[config.mk]
export PLATFORM = asap7
export DESIGN_NAME = song_sequencer
export DESIGN_NICKNAME = d
export VERILOG_FILES = /design/src/rtl/song_sequencer.sv
export SDC_FILE = /design/constraint.sdc
export NUM_CORES = 1
export LEC_CHECK = 0
export BUFFER_PORTS_ARGS = -buffer_cell BUFx2_ASAP7_75t_R
export CAP_MARGIN = 25
export CORE_MARGIN = 1
export CORE_UTILIZATION = 40
export CORNER = BC
export CTS_BUF_LIST = BUFx16f_ASAP7_75t_R
export CTS_CLUSTER_DIAMETER = 10
export DETAILED_ROUTE_END_ITERATION = 8
export GPL_ROUTABILITY_DRIVEN = 0
export MAX_ROUTING_LAYER = M5
export PLACE_DENSITY = 0.74
export SLEW_MARGIN = 5
export SYNTH_ARGS = -nofsm -noshare
export SYNTH_HDL_FRONTEND = slang
export SYNTH_SLANG_ARGS = --single-unit
[constraint.sdc]
# times in ps, capacitances in fF
create_clock -name clk -period 245 [get_ports clk]
set_clock_uncertainty 20 [all_clocks]
set_input_delay 49 -clock clk [delete_from_list [all_inputs] [get_ports clk]]
set_output_delay 49 -clock clk [all_outputs]
set_load 1 [all_outputs]
[src/rtl/song_sequencer.sv]
// Song sequencer: walks one song in the synchronous song ROM and hands each
// non-sentinel word to the note arranger over a load/done handshake.
module song_sequencer #(
  parameter int unsigned SONG_BITS = 2,
  parameter int unsigned IDX_BITS  = 5,
  parameter int unsigned TIMEOUT   = 1023
) (
  input  logic                          clk,
  input  logic                          reset,
  input  logic                          play,
  input  logic [SONG_BITS-1:0]          song,
  output logic [SONG_BITS+IDX_BITS-1:0] rom_addr,
  input  logic [15:0]                   rom_data,
  output logic [15:0]                   note_to_load,
  output logic                          load_new_note,
  input  logic                          note_done,
  output logic                          song_playing,
  output logic                          song_done,
  output logic                          error
);

  localparam int unsigned CNT_W = (TIMEOUT < 2) ? 1 : $clog2(TIMEOUT + 1);

  typedef enum logic [2:0] {
    S_IDLE,
    S_FETCH,
    S_PRESENT,
    S_ISSUE,
    S_WAIT,
    S_HOLD,
    S_DONE
  } state_e;

  state_e               state_q;
  logic [SONG_BITS-1:0] song_q;
  logic [IDX_BITS-1:0]  idx_q;
  logic [IDX_BITS-1:0]  idx_d;
  logic [CNT_W-1:0]     cnt_q;
  logic [CNT_W-1:0]     cnt_d;
  logic [15:0]          note_q;
  logic                 load_q;
  logic                 playing_q;
  logic                 done_q;
  logic                 error_q;
  logic                 idx_last;
  logic                 timeout_hit;

  assign idx_d       = idx_q + IDX_BITS'(1);
  assign cnt_d       = cnt_q + CNT_W'(1);
  assign idx_last    = &idx_q;
  assign timeout_hit = (cnt_d == CNT_W'(TIMEOUT));

  // Sequencer FSM with registered handshake and status outputs
  always_ff @(posedge clk) begin
    if (reset) begin
      state_q   <= S_IDLE;
      song_q    <= '0;
      idx_q     <= '0;
      cnt_q     <= '0;
      note_q    <= '0;
      load_q    <= 1'b0;
      playing_q <= 1'b0;
      done_q    <= 1'b0;
      error_q   <= 1'b0;
    end else begin
      load_q <= 1'b0;
      done_q <= 1'b0;
      case (state_q)
        S_IDLE: begin
          if (play) begin
            song_q    <= song;
            idx_q     <= '0;
            playing_q <= 1'b1;
            state_q   <= S_FETCH;
          end
        end
        S_FETCH: begin
          state_q <= S_PRESENT;
        end
        S_PRESENT: begin
          // An all-zero word marks the end of the song
          if (rom_data == 16'h0000) begin
            playing_q <= 1'b0;
            done_q    <= 1'b1;
            state_q   <= S_DONE;
          end else begin
            note_q  <= rom_data;
            load_q  <= 1'b1;
            state_q <= S_ISSUE;
          end
        end
        S_ISSUE: begin
          cnt_q   <= '0;
          state_q <= S_WAIT;
        end
        S_WAIT: begin
          if (note_done) begin
            if (idx_last) begin
              playing_q <= 1'b0;
              done_q    <= 1'b1;
              state_q   <= S_DONE;
            end else begin
              idx_q   <= idx_d;
              state_q <= play ? S_FETCH : S_HOLD;
            end
          end else if (timeout_hit) begin
            error_q   <= 1'b1;
            playing_q <= 1'b0;
            done_q    <= 1'b1;
            state_q   <= S_DONE;
          end else begin
            cnt_q <= cnt_d;
          end
        end
        S_HOLD: begin
          if (play) begin
            state_q <= S_FETCH;
          end
        end
        S_DONE: begin
          // Requiring play to drop here prevents an automatic restart
          if (!play) begin
            error_q <= 1'b0;
            state_q <= S_IDLE;
          end
        end
        default: begin
          playing_q <= 1'b0;
          state_q   <= S_IDLE;
        end
      endcase
    end
  end

  assign rom_addr      = {song_q, idx_q};
  assign note_to_load  = note_q;
  assign load_new_note = load_q;
  assign song_playing  = playing_q;
  assign song_done     = done_q;
  assign error         = error_q;

endmodule
* After elaboration in Yosys (flattened, before gate mapping) *
Index checks and enable logic that the tools add are counted.

operators by class
  add/subtract/negate cells = 2
  equal/unequal tests = 18
  mux-type cells = 31
  bitwise logic cells = 3
  reductions and logical operators = 16

operator list
  cell                   number
  $mux 3                 7
  $mux 10                2
  $pmux 10 s2            1
  $pmux 3 s6             1
  $logic_not 16->1       1
  $ne 2x2->1 const B     8
  $mux 5                 3
  $mux 1                 13
  $add 10x1->10 const B  1
  $eq 10x10->1 const B   1
  $pmux 5 s2             1
  $reduce_and 5->1       2
  $eq 3x3->1 const B     3
  $reduce_and 4->1       2
  $eq 3x2->1 const B     2
  $ne 3x3->1 const B     2
  $reduce_and 3->1       2
  $reduce_bool 2->1      3
  $add 5x1->5 const B    1
  $pmux 1 s2             2
  $pmux 1 s4             1
  $reduce_and 2->1       2
  $reduce_or 2->1        2
  $reduce_or 4->1        1
  other kinds (4)        6

word-level totals
  flip-flop bits (word level) = 40
  bits of input ports = 22
  output and inout port bits = 27
  word-level logic and storage cells = 79

* Depth between registers and ports, before layout *
Gate-level depths: netlist of the first run.

  depth in word-level cells = 5
  mapped depth = 7
  mapped depth without buffers = 6

* Worst setup path after synthesis of the first run *
OpenSTA, ideal clock, no wires.

  path kind = reg2reg
  start point = reg cnt_q[4]
  end point = reg cnt_q[5]
  library setup time = 15.2 ps
  arrival time = 194.5 ps
  required time = 209.8 ps
  path slack = 15.3 ps
  cell stages (with the launch flop) = 7
  period minus slack after synthesis = 229.7 ps
  path through = DFFHQNx1 OR5x1 OR5x1 OAI21x1 AND2x4 AO21x1 AND3x2

on the way
  cells in the longest elaborated chain, start to end = 4
  elaborated cells on any way between the ends = 7
  those cells by class = add/sub: 1; eq/ne: 2; mux: 3; reduce/logical: 1

ends and longest elaborated chain
  item                                                       line     RTL
  from (decl)                                                38       logic [CNT_W-1:0] cnt_q;
  from (signal assigned)                                     112      cnt_q <= cnt_d;
  $add 10x1->10 (*)                                          49       assign cnt_d = cnt_q + CNT_W'(1);
  $eq 10x10->1 or $mux 10 (tied branches)                    51, 106
  $ne 2x2->1 (no line) or $mux 10 (tied branches)            --
  $reduce_and 3->1 (no line) or $pmux 10 s2 (tied branches)  --

Mark *: on every way between the ends. The rest lies on a longest branch, timed or not. The select of a mux whose other input is x is not followed.
A chain may end at the register's enable or synchronous reset.

* Worst setup path in the final report of the first run *
  start point = reg cnt_q[2]
  end point = reg cnt_q[5]

Same word-level chain as after synthesis.

==> results.cfg, run 1 <==
[run_status]
status = finished clean

[place]
dpl.hpwl_um = 453
place_inst = 365
portbufs = 48

[clock_network]
cts_tree = built
cts_max_level = 2
worst_setup_hold_path_clk_slew_ps = 9
cts_max_path_buffers = 2
numCtsBuffers = 5
cts_num_sinks = 40
post_cts_resized = 0
postCtsHoldBufs = 0
cts-root-buf = BUFx16f_ASAP7_75t_R
insertion_delay_to_the_later_sink_of_the_worst_skew_pair_ps = 32
post-cts-setup-buffer-count = 0

[worst_setup_path]
regToRegStartpoint = cnt_q[2]
cp_max_fanout = 7
critical_path_depth = 6
critPathBufInv = 0
worstRegToRegCells = 6
worst-setup-path-type = flip-flop to flip-flop
critical_path.endpoint_type = flip-flop
cp_dominant_cell_by_count = OR5x1_ASAP7_75t_R
rrSetupSlack_ps = 12
cell_chain_critical_path = OR5x1, OR5x1, OAI21x1, AND2x4, AO21x1, AND3x2
cp-startpoint = cnt_q[2]
timing.critical_path.slowest_stage_cell = DFFHQNx1_ASAP7_75t_R
cp_data_required_time_ps = 247
critical_path.max_stage_delay_ps = 47
start_kind = flip-flop
crit_path_leading_delay_family = simple AND/OR/NAND/NOR gates
cp_data_arrival_time_ps = 235

[floorplanning]
placementRows = 32
die_h_um = 10.7
die_w_um = 10.7
core_area_um2 = 75.1
dieArea_um2 = 115
top_level_ports = 49
initial_utilization = 0.405

[timing]
final_period_minus_worst_setup_slack_ps = 233
timing.final.crit_share = 0.951
grt_setup_unrepaired = no
slew_headroom = 0.836
fmaxAchievable_ghz = 4.29
timing_max_transition_violations_final = 0
setup-violations-final = 0
fin_tns_setup_ps = 0
tightestPinTransition_ps = 52.5
timing_hold_violations_final = 0

[synthesis]
synthDominantCellAreaShare = 0.383
synthesis.yosys.warnings = 1
synth_cells = 253
syn_nets = 275
synth_top_area_cell = DFFHQNx1_ASAP7_75t_R
synthesis.area_um2 = 30.5
post_synth_main_area_contributors = DFFHQNx1_ASAP7_75t_R (38%), NAND2x1_ASAP7_75t_R (7.5%), OA211x2_ASAP7_75t_R (7.3%), INVx1_ASAP7_75t_R (6.2%), AO21x1_ASAP7_75t_R (5.2%)
netlist-cell-type-count = 31
syn_avg_cell_area_um2 = 0.120
yosysSeqAreaShare = 0.383
postSynthRegisterBits = 40

[detailed_routing]
route.detailed.wl_per_inst_um = 1.63
route.antenna.remaining_nets = 0
drt_drc_violations_left = 0
first_pass_iters = 4
vias_per_instance = 6.34
detailedRoute.firstIterationViolations = 77
vias_after_detailed_routing = 2357
routed_wl_um = 608

[grt]
grt_pass1_wl_um = 986
grt_max_degree = 34
number_of_global_route_vias_before_repair = 2201
gr-usage-all-layers = 0.0877
grt-ovfl-total = 0

[cells_and_area]
synth_to_final_area_change_pct = 24.7
ant_diodes = 0
core_occupancy_in_the_finished_layout = 0.506
post_route_cells_drive_above_1_share = 0.367
fin_cells = 372
final_cell_mix = BUFx2_ASAP7_75t_R (48), INVx1_ASAP7_75t_R (43), DFFHQNx1_ASAP7_75t_R (40)
mostFrequentLayoutCell = BUFx2_ASAP7_75t_R
nets = 330

[min_path]
worstHoldPathType = input port to flip-flop
min-delay-start = rom_data[7]
hold_path_depth = 2

[power_and_ir_drop]
p_leak_nw = 24.9
irDropWorstVdd_v = 0.00584
p_per_area_nw_per_um2 = 30700

[job]
max_cap_violation_count = 0
## cells by family after synthesis
logic type,Yosys count,synth area share
xor+xnor,3,0.0163
buf+inv,55,0.0943
compound gates,62,0.220
simple gates,93,0.286
flops,40,0.383
## flip-flops by register name, summed over array words and instances, names as in the netlist
register,count
song_q,2
error,1
idx_q,5
song_done,1
load_new_note,1
cnt_q,10
song_playing,1
note_to_load,16
state_q,3
## final timing paths
path | endpoint
max | cnt_q[5]
min | note_to_load[7]
max reg2reg | cnt_q[5]
min reg2reg | idx_q[4]
## where the power goes
group	switching, mW	leakage (nW)	internal, mW	total (mW)
Clock	0.105	1.99	0.224	0.329
Sequential	0.0363	6.56	0.343	0.379
Combinational	0.226	16.3	0.233	0.459
## area by class of cell
cell class                      count  area (um^2)
Fill cell                         413         37.1
Multi-Input combinational cell    158         15.9
Sequential cell                    40         11.7
Timing Repair Buffer               60         4.67
Clock buffer                        6         1.92
Inverter                           43         1.88
Tap cell                           64         1.87
Clock inverter                      1       0.0583
## through the flow
step / total power, mW / worst slack, ps / hold WS [ps] / cell area [um^2]
final: 1.17 / 12.1 / 19.7 / 38.0
after global routing: 1.20 / 8.96 / 18.6 / 38.0
after CTS: 1.17 / 11.9 / 19.1 / 38.0
after detailed placement: 0.845 / 3.52 / 24.7 / 36.0
after global placement: 0.841 / 6.83 / 24.3 / 36.0
after floorplan: 0.751 / 15.3 / 21.1 / 30.5
## Yosys cell counts, drive strengths merged
library cell and instances:
OR5 7, AND2 6, NOR2 8, NOR3 1, DFFHQN 40, OR4 6
OA211 19, NAND2 26, AO221 1, AO32 5, AND3 14, AND4 3
BUF 12, AO21 18, OR2 7, XNOR2 3, AOI211 1, OR3 15
OA21 6, INV 43, OAI21 5, AOI21 7
## layer usage
layer / wire [um] / vias to the layer above / GRT usage
M6: 0 / 0 / -
M7: 0 / - / -
M2: 251 / 1232 / 0.155
M1: - / 974 / -
M3: 268 / 132 / 0.127
M5: 17 / 0 / 0.0214
M4: 71 / 19 / 0.0252
No activity file was read; power rests on OpenSTA's default activity.
==> inputs of run 2 (changes only) <==
Settings changed: ABC_AREA from default to 0.
Clock period 245 ps to 291 ps, I/O delays scaled along.
==> results.cfg, run 2 (synthesized netlist as in run 1, its figures left out) <==
[clock_network]
numCtsBuffers = 5
cts_max_path_buffers = 2
post-cts-setup-buffer-count = 0
cts_tree = built
cts_num_sinks = 40
worst_setup_hold_path_clk_slew_ps = 8
cts_max_level = 2
postCtsHoldBufs = 0
post_cts_resized = 0
insertion_delay_to_the_later_sink_of_the_worst_skew_pair_ps = 31
cts-root-buf = BUFx16f_ASAP7_75t_R

[timing]
final_period_minus_worst_setup_slack_ps = 239
fin_tns_setup_ps = 0
hold_slack_ps = 24.4
fmaxAchievable_ghz = 4.18
timing.final.crit_share = 0.821
setup-violations-final = 0
timing_max_transition_violations_final = 0
timing_hold_violations_final = 0
tightestPinTransition_ps = 87.9
grt_setup_unrepaired = no
slew_headroom = 0.725

[floorplanning]
core_area_um2 = 75.1
die_w_um = 10.7
top_level_ports = 49
die_h_um = 10.7
dieArea_um2 = 115
placementRows = 32
initial_utilization = 0.405

[detailed_routing]
route.detailed.wl_per_inst_um = 1.67
detailedRoute.firstIterationViolations = 88
vias_per_instance = 6.46
route.antenna.remaining_nets = 0
routed_wl_um = 612
first_pass_iters = 3
vias_after_detailed_routing = 2372
drt_drc_violations_left = 0

[worst_setup_path]
worst-setup-path-type = flip-flop to flip-flop
cp_data_required_time_ps = 293
worstRegToRegCells = 6
critical_path.endpoint_type = flip-flop
cp_data_arrival_time_ps = 241
start_kind = flip-flop
cp_max_fanout = 7

[grt]
gr-usage-m2 = 0.158
grt_util_m4 = 0.0270
grt_max_degree = 19
grt-ovfl-total = 0
grt_use_m3 = 0.122
gr-usage-all-layers = 0.0862
grt_pass1_wl_um = 986
number_of_global_route_vias_before_repair = 2159
grt.busiest_layer = M2

[cells_and_area]
post_route_cells_drive_above_1_share = 0.353
mostFrequentLayoutCell = BUFx2_ASAP7_75t_R
ant_diodes = 0
nets = 324
synth_to_final_area_change_pct = 22.3
final_cell_mix = BUFx2_ASAP7_75t_R (48), INVx1_ASAP7_75t_R (44), DFFHQNx1_ASAP7_75t_R (40)
number_of_flip_flops_in_the_largest_register = 16

[place]
dpl.hpwl_um = 450
portbufs = 48

[power_and_ir_drop]
relative_contribution_of_the_clock_network_to_total_power = 0.260
p_leak_nw = 23.8
switching_power_mw = 0.309
p_per_area_nw_per_um2 = 25500
share_comb_of_total_power = 0.406
seqPwrFrac = 0.334
power.switching_fraction = 0.325
irDropWorstVdd_v = 0.00559
power_report.internal_total_mw = 0.642
overall_power_mw = 0.952

[job]
max_cap_violation_count = 0

[run_status]
status = finished clean

[min_path]
hold_path_depth = 1
worstHoldPathType = flip-flop to flip-flop
[run 2: cell count changes in the layout (fill, tap and decap cells not counted), sizes merged]
cell | before | now
INV | 44 | 46
BUF | 66 | 59
[run 2: routing by layer]
| layer | part of all wire | wire [um] |
|---|---|---|
| M4 | 0.12 | 73 |
| M5 | 0.026 | 16 |
| M3 | 0.44 | 272 |
| M7 | 0 | 0 |
| M2 | 0.41 | 250 |
| M6 | 0 | 0 |
[run 2: final timing paths]
| kind | start | endpoint | slack (ps) |
|---|---|---|---|
| worst max-delay path | cnt_q[4] | cnt_q[5] | 52 |
| worst min-delay path | idx_q[4] | idx_q[4] | 24 |
| worst max register to register | cnt_q[4] | cnt_q[5] | 52 |
| worst min register to register | idx_q[4] | idx_q[4] | 24 |
[run 2: worst max-delay path: stages, from the launching register on]
cell,delay (ps)
DFFHQNx1_ASAP7_75t_R,47
OR5x1_ASAP7_75t_R,38
OR5x1_ASAP7_75t_R,38
OAI21x1_ASAP7_75t_R,26
AND2x4_ASAP7_75t_R,23
AO21x1_ASAP7_75t_R,15
AND3x2_ASAP7_75t_R,20
[run 2: power by group through the flow]
stage / Clock, mW / Sequential (mW) / Combinational, mW
finish: 0.247 / 0.318 / 0.386
global route: 0.256 / 0.320 / 0.405
CTS: 0.250 / 0.318 / 0.386
detailed placement: 0 / 0.323 / 0.383
global placement: 0 / 0.324 / 0.381
floorplan: 0 / 0.320 / 0.312
[run 2: through the flow]
| step | util | instances | setup WS, ps | cell area [um^2] |
|---|---|---|---|---|
| 4_1_cts | 0.496 | 367 | 53.9 | 37.3 |
| 3_5_place_dp | 0.472 | 359 | 34.0 | 35.5 |
| 2_1_floorplan | - | 253 | 52.5 | 30.5 |
| 6_report | 0.496 | 367 | 52.0 | 37.3 |
| 3_3_place_gp | 0.472 | 359 | 37.4 | 35.5 |
| 5_1_grt | 0.496 | 367 | 46.4 | 37.3 |
[run 2: area by class of cell]
cell class / instances / area, um^2
multi-input combinational: 158 / 15.9
clock buffer: 5 / 1.60
inverter: 43 / 1.88
tap: 64 / 1.87
timing repair buffer: 54 / 4.14
fill: 412 / 37.9
clock inverter: 3 / 0.175
sequential: 40 / 11.7
==> inputs of run 3 (changes only) <==
Settings changed: ABC_AREA 0 to 1, PLACE_DENSITY 0.74 to 0.75.
Clock period 291 ps to 190 ps, I/O delays scaled along.
==> results.cfg, run 3 <==
[run_status]
status = finished, violations left
violations_in_the_final_reports = negative setup slack

[detailed_routing]
routed_wl_um = 673
vias_after_detailed_routing = 2657
wl_m2_um = 262
vias_per_instance = 5.67
first_pass_iters = 3
detailedRoute.firstIterationViolations = 39
drt_drc_violations_left = 0
route.antenna.remaining_nets = 0
m3WireLength_um = 331
route.detailed.wl_per_inst_um = 1.43
m4WireLength_um = 50
route.top_layer_used = M5

[cells_and_area]
multiInputGateArea_um2 = 19.1
area.sequential_um2 = 11.7
nets = 424
synth_to_final_area_change_pct = 40.6
number_of_flip_flops_in_the_largest_register = 16
mostFrequentLayoutCell = INVx1_ASAP7_75t_R
final_cell_mix = INVx1_ASAP7_75t_R (63), BUFx2_ASAP7_75t_R (50), BUFx3_ASAP7_75t_R (47)
filler_cell_count = 412
ant_diodes = 0
post_route_cells_drive_above_1_share = 0.439

[grt]
grt_max_degree = 21
grt_pass1_wl_um = 1130
gr-usage-all-layers = 0.0905
number_of_global_route_vias_before_repair = 2706
grt-ovfl-total = 0

[timing]
tightestPinTransition_ps = 50.0
timing_max_transition_violations_final = 0
slew_headroom = 0.844
setup-violations-final = 32
grt_setup_unrepaired = yes
timing_hold_violations_final = 0
hold_slack_ps = 1.58
fmaxAchievable_ghz = 4.52
worst_slack_ps = -31.4
final_period_minus_worst_setup_slack_ps = 221
timing.final.crit_share = 1.17
fin_tns_setup_ps = -466

[worst_setup_path]
cell_chain_critical_path = NOR2x2, NAND2x2, INVx2, NAND2x2, NAND2x2, NOR3x2, BUFx6f, OAI21x1, AND2x2, NOR2x1
cp_dominant_cell_by_count = NAND2x2_ASAP7_75t_R
critical_path.endpoint_type = flip-flop
cp_max_fanout = 6
worst-setup-path-type = flip-flop to flip-flop
worstRegToRegCells = 10
critical_path.max_stage_delay_ps = 44
cp_data_required_time_ps = 192
timing.critical_path.slowest_stage_cell = DFFHQNx1_ASAP7_75t_R
regToRegStartpoint = cnt_q[1]
worst_setup_path_endpoint = state_q[1]
rr_endpoint = state_q[1]
cp-startpoint = cnt_q[1]
cp_data_arrival_time_ps = 223
rrSetupSlack_ps = -31
start_kind = flip-flop

[synthesis]
netlist-cell-type-count = 23
post_synth_main_area_contributors = DFFHQNx1_ASAP7_75t_R (35%), INVx1_ASAP7_75t_R (8.8%), NAND2x1_ASAP7_75t_R (8.8%), NOR2x1_ASAP7_75t_R (8.0%), OAI21x1_ASAP7_75t_R (6.9%)
yosysSeqAreaShare = 0.345
post_synth_most_frequent_cells = INVx1_ASAP7_75t_R (68), DFFHQNx1_ASAP7_75t_R (40), NAND2x1_ASAP7_75t_R (34)
synth_top_area_cell = DFFHQNx1_ASAP7_75t_R
syn_nets = 318
synthesis.yosys.warnings = 1
synthesis.area_um2 = 33.8
yosysMostFrequentCell = INVx1_ASAP7_75t_R
synth_async_sr_flop_share = 0
postSynthRegisterBits = 40
synthDominantCellAreaShare = 0.345
syn_avg_cell_area_um2 = 0.114
ys_dominant_reg_cell = DFFHQNx1_ASAP7_75t_R
synth_cells = 296

[clock_network]
cts_max_level = 2
worst_setup_hold_path_clk_slew_ps = 9
numCtsBuffers = 5
cts_tree = built
cts-root-buf = BUFx16f_ASAP7_75t_R
cts_max_path_buffers = 2
insertion_delay_to_the_later_sink_of_the_worst_skew_pair_ps = 32
cts_num_sinks = 40

[floorplanning]
initial_utilization = 0.416
top_level_ports = 49
die_w_um = 11.2
core_area_um2 = 81.3
placementRows = 33
die_h_um = 11.2
dieArea_um2 = 125

[place]
portbufs = 48
dpl.hpwl_um = 533

[power_and_ir_drop]
power.switching_fraction = 0.330
irDropWorstVdd_v = 0.0109
switching_power_mw = 0.555
p_leak_nw = 33.4
share_comb_of_total_power = 0.439
power_report.internal_total_mw = 1.13
p_per_area_nw_per_um2 = 35400
seqPwrFrac = 0.306
relative_contribution_of_the_clock_network_to_total_power = 0.256

[job]
max_cap_violation_count = 0

[min_path]
worstHoldPathType = input port to flip-flop
==> run 3: worst max-delay path, delay by kind of cell, from the launching register on <==
kind                   cells  cell delay [ps]
and+or+nand+nor            7              107
DFF                        1               44
buffers and inverters      2               24
AOI/OAI and AO/OA          1               14
==> run 3: final cells by class <==
class / count / area share
multi-input cells: 176 / 0.401
repair buffers: 110 / 0.203
flip-flops and latches: 40 / 0.246
clock buffers: 6 / 0.0405
clock inverters: 2 / 0.00276
inverters: 69 / 0.0654
well taps: 66 / 0.0405
==> run 3: power groups by stage <==
stage / Clock, mW / Sequential (mW) / Combinational, mW
after floorplan: 0 / 0.528 / 0.475
after global placement: 0 / 0.521 / 0.696
after detailed placement: 0 / 0.522 / 0.703
after CTS: 0.433 / 0.515 / 0.736
after global routing: 0.442 / 0.519 / 0.774
final: 0.430 / 0.514 / 0.737
==> run 3: layer usage <==
metal,track usage,vias to the layer above
M2,0.144,1379
M1,-,1136
M4,0.0205,32
M6,-,0
M7,-,-
M5,0.0256,0
M3,0.146,110
==> run 3: how the worst min path moves through the flow <==
| stage | start | to | slack (ps) | cells past startpoint |
|---|---|---|---|---|
| detailed placement | song_playing | song_playing | 24 | 3 |
| CTS | song[0] | song_q[0] | 0.8 | 2 |
| global placement | song_playing | song_playing | 24 | 3 |
| finish | song[0] | song_q[0] | 2 | 2 |
| floorplan | idx_q[1] | idx_q[1] | 23 | 1 |
| global route | song[0] | song_q[0] | 0.9 | 2 |
==> run 3: cell families (layout without fill, tap and decap cells) <==
| group | Yosys count | count (layout) | synth area share |
|---|---|---|---|
| AO/OA/AOI/OAI | 65 | 65 | 0.216 |
| buffers and inverters | 80 | 187 | 0.119 |
| flip-flops | 40 | 40 | 0.345 |
| AND/OR/NAND/NOR | 111 | 111 | 0.319 |
==> run 3: repair_timing <==
action                                  in CTS  in global routing
endpoints found under the setup margin      27                 32
pin swaps                                    8                  7
resized for setup                           11                  0
gates cloned                                 2                  1
hold buffers                                 1                  0
setup buffers                                5                  0
endpoints found under the hold margin        1                  0
==> run 3: per-stage QoR <==
| stage | utilization | instances | worst slack [ps] | total power, mW | area, um^2 |
|---|---|---|---|---|---|
| after floorplan | - | 296 | -39.4 | 1.00 | 34.5 |
| after global placement | 0.542 | 452 | -34.2 | 1.22 | 44.0 |
| after detailed placement | 0.542 | 452 | -37.8 | 1.22 | 44.0 |
| after CTS | 0.583 | 468 | -32.0 | 1.68 | 47.4 |
| after global routing | 0.584 | 469 | -39.8 | 1.73 | 47.5 |
| final | 0.584 | 469 | -31.4 | 1.68 | 47.5 |
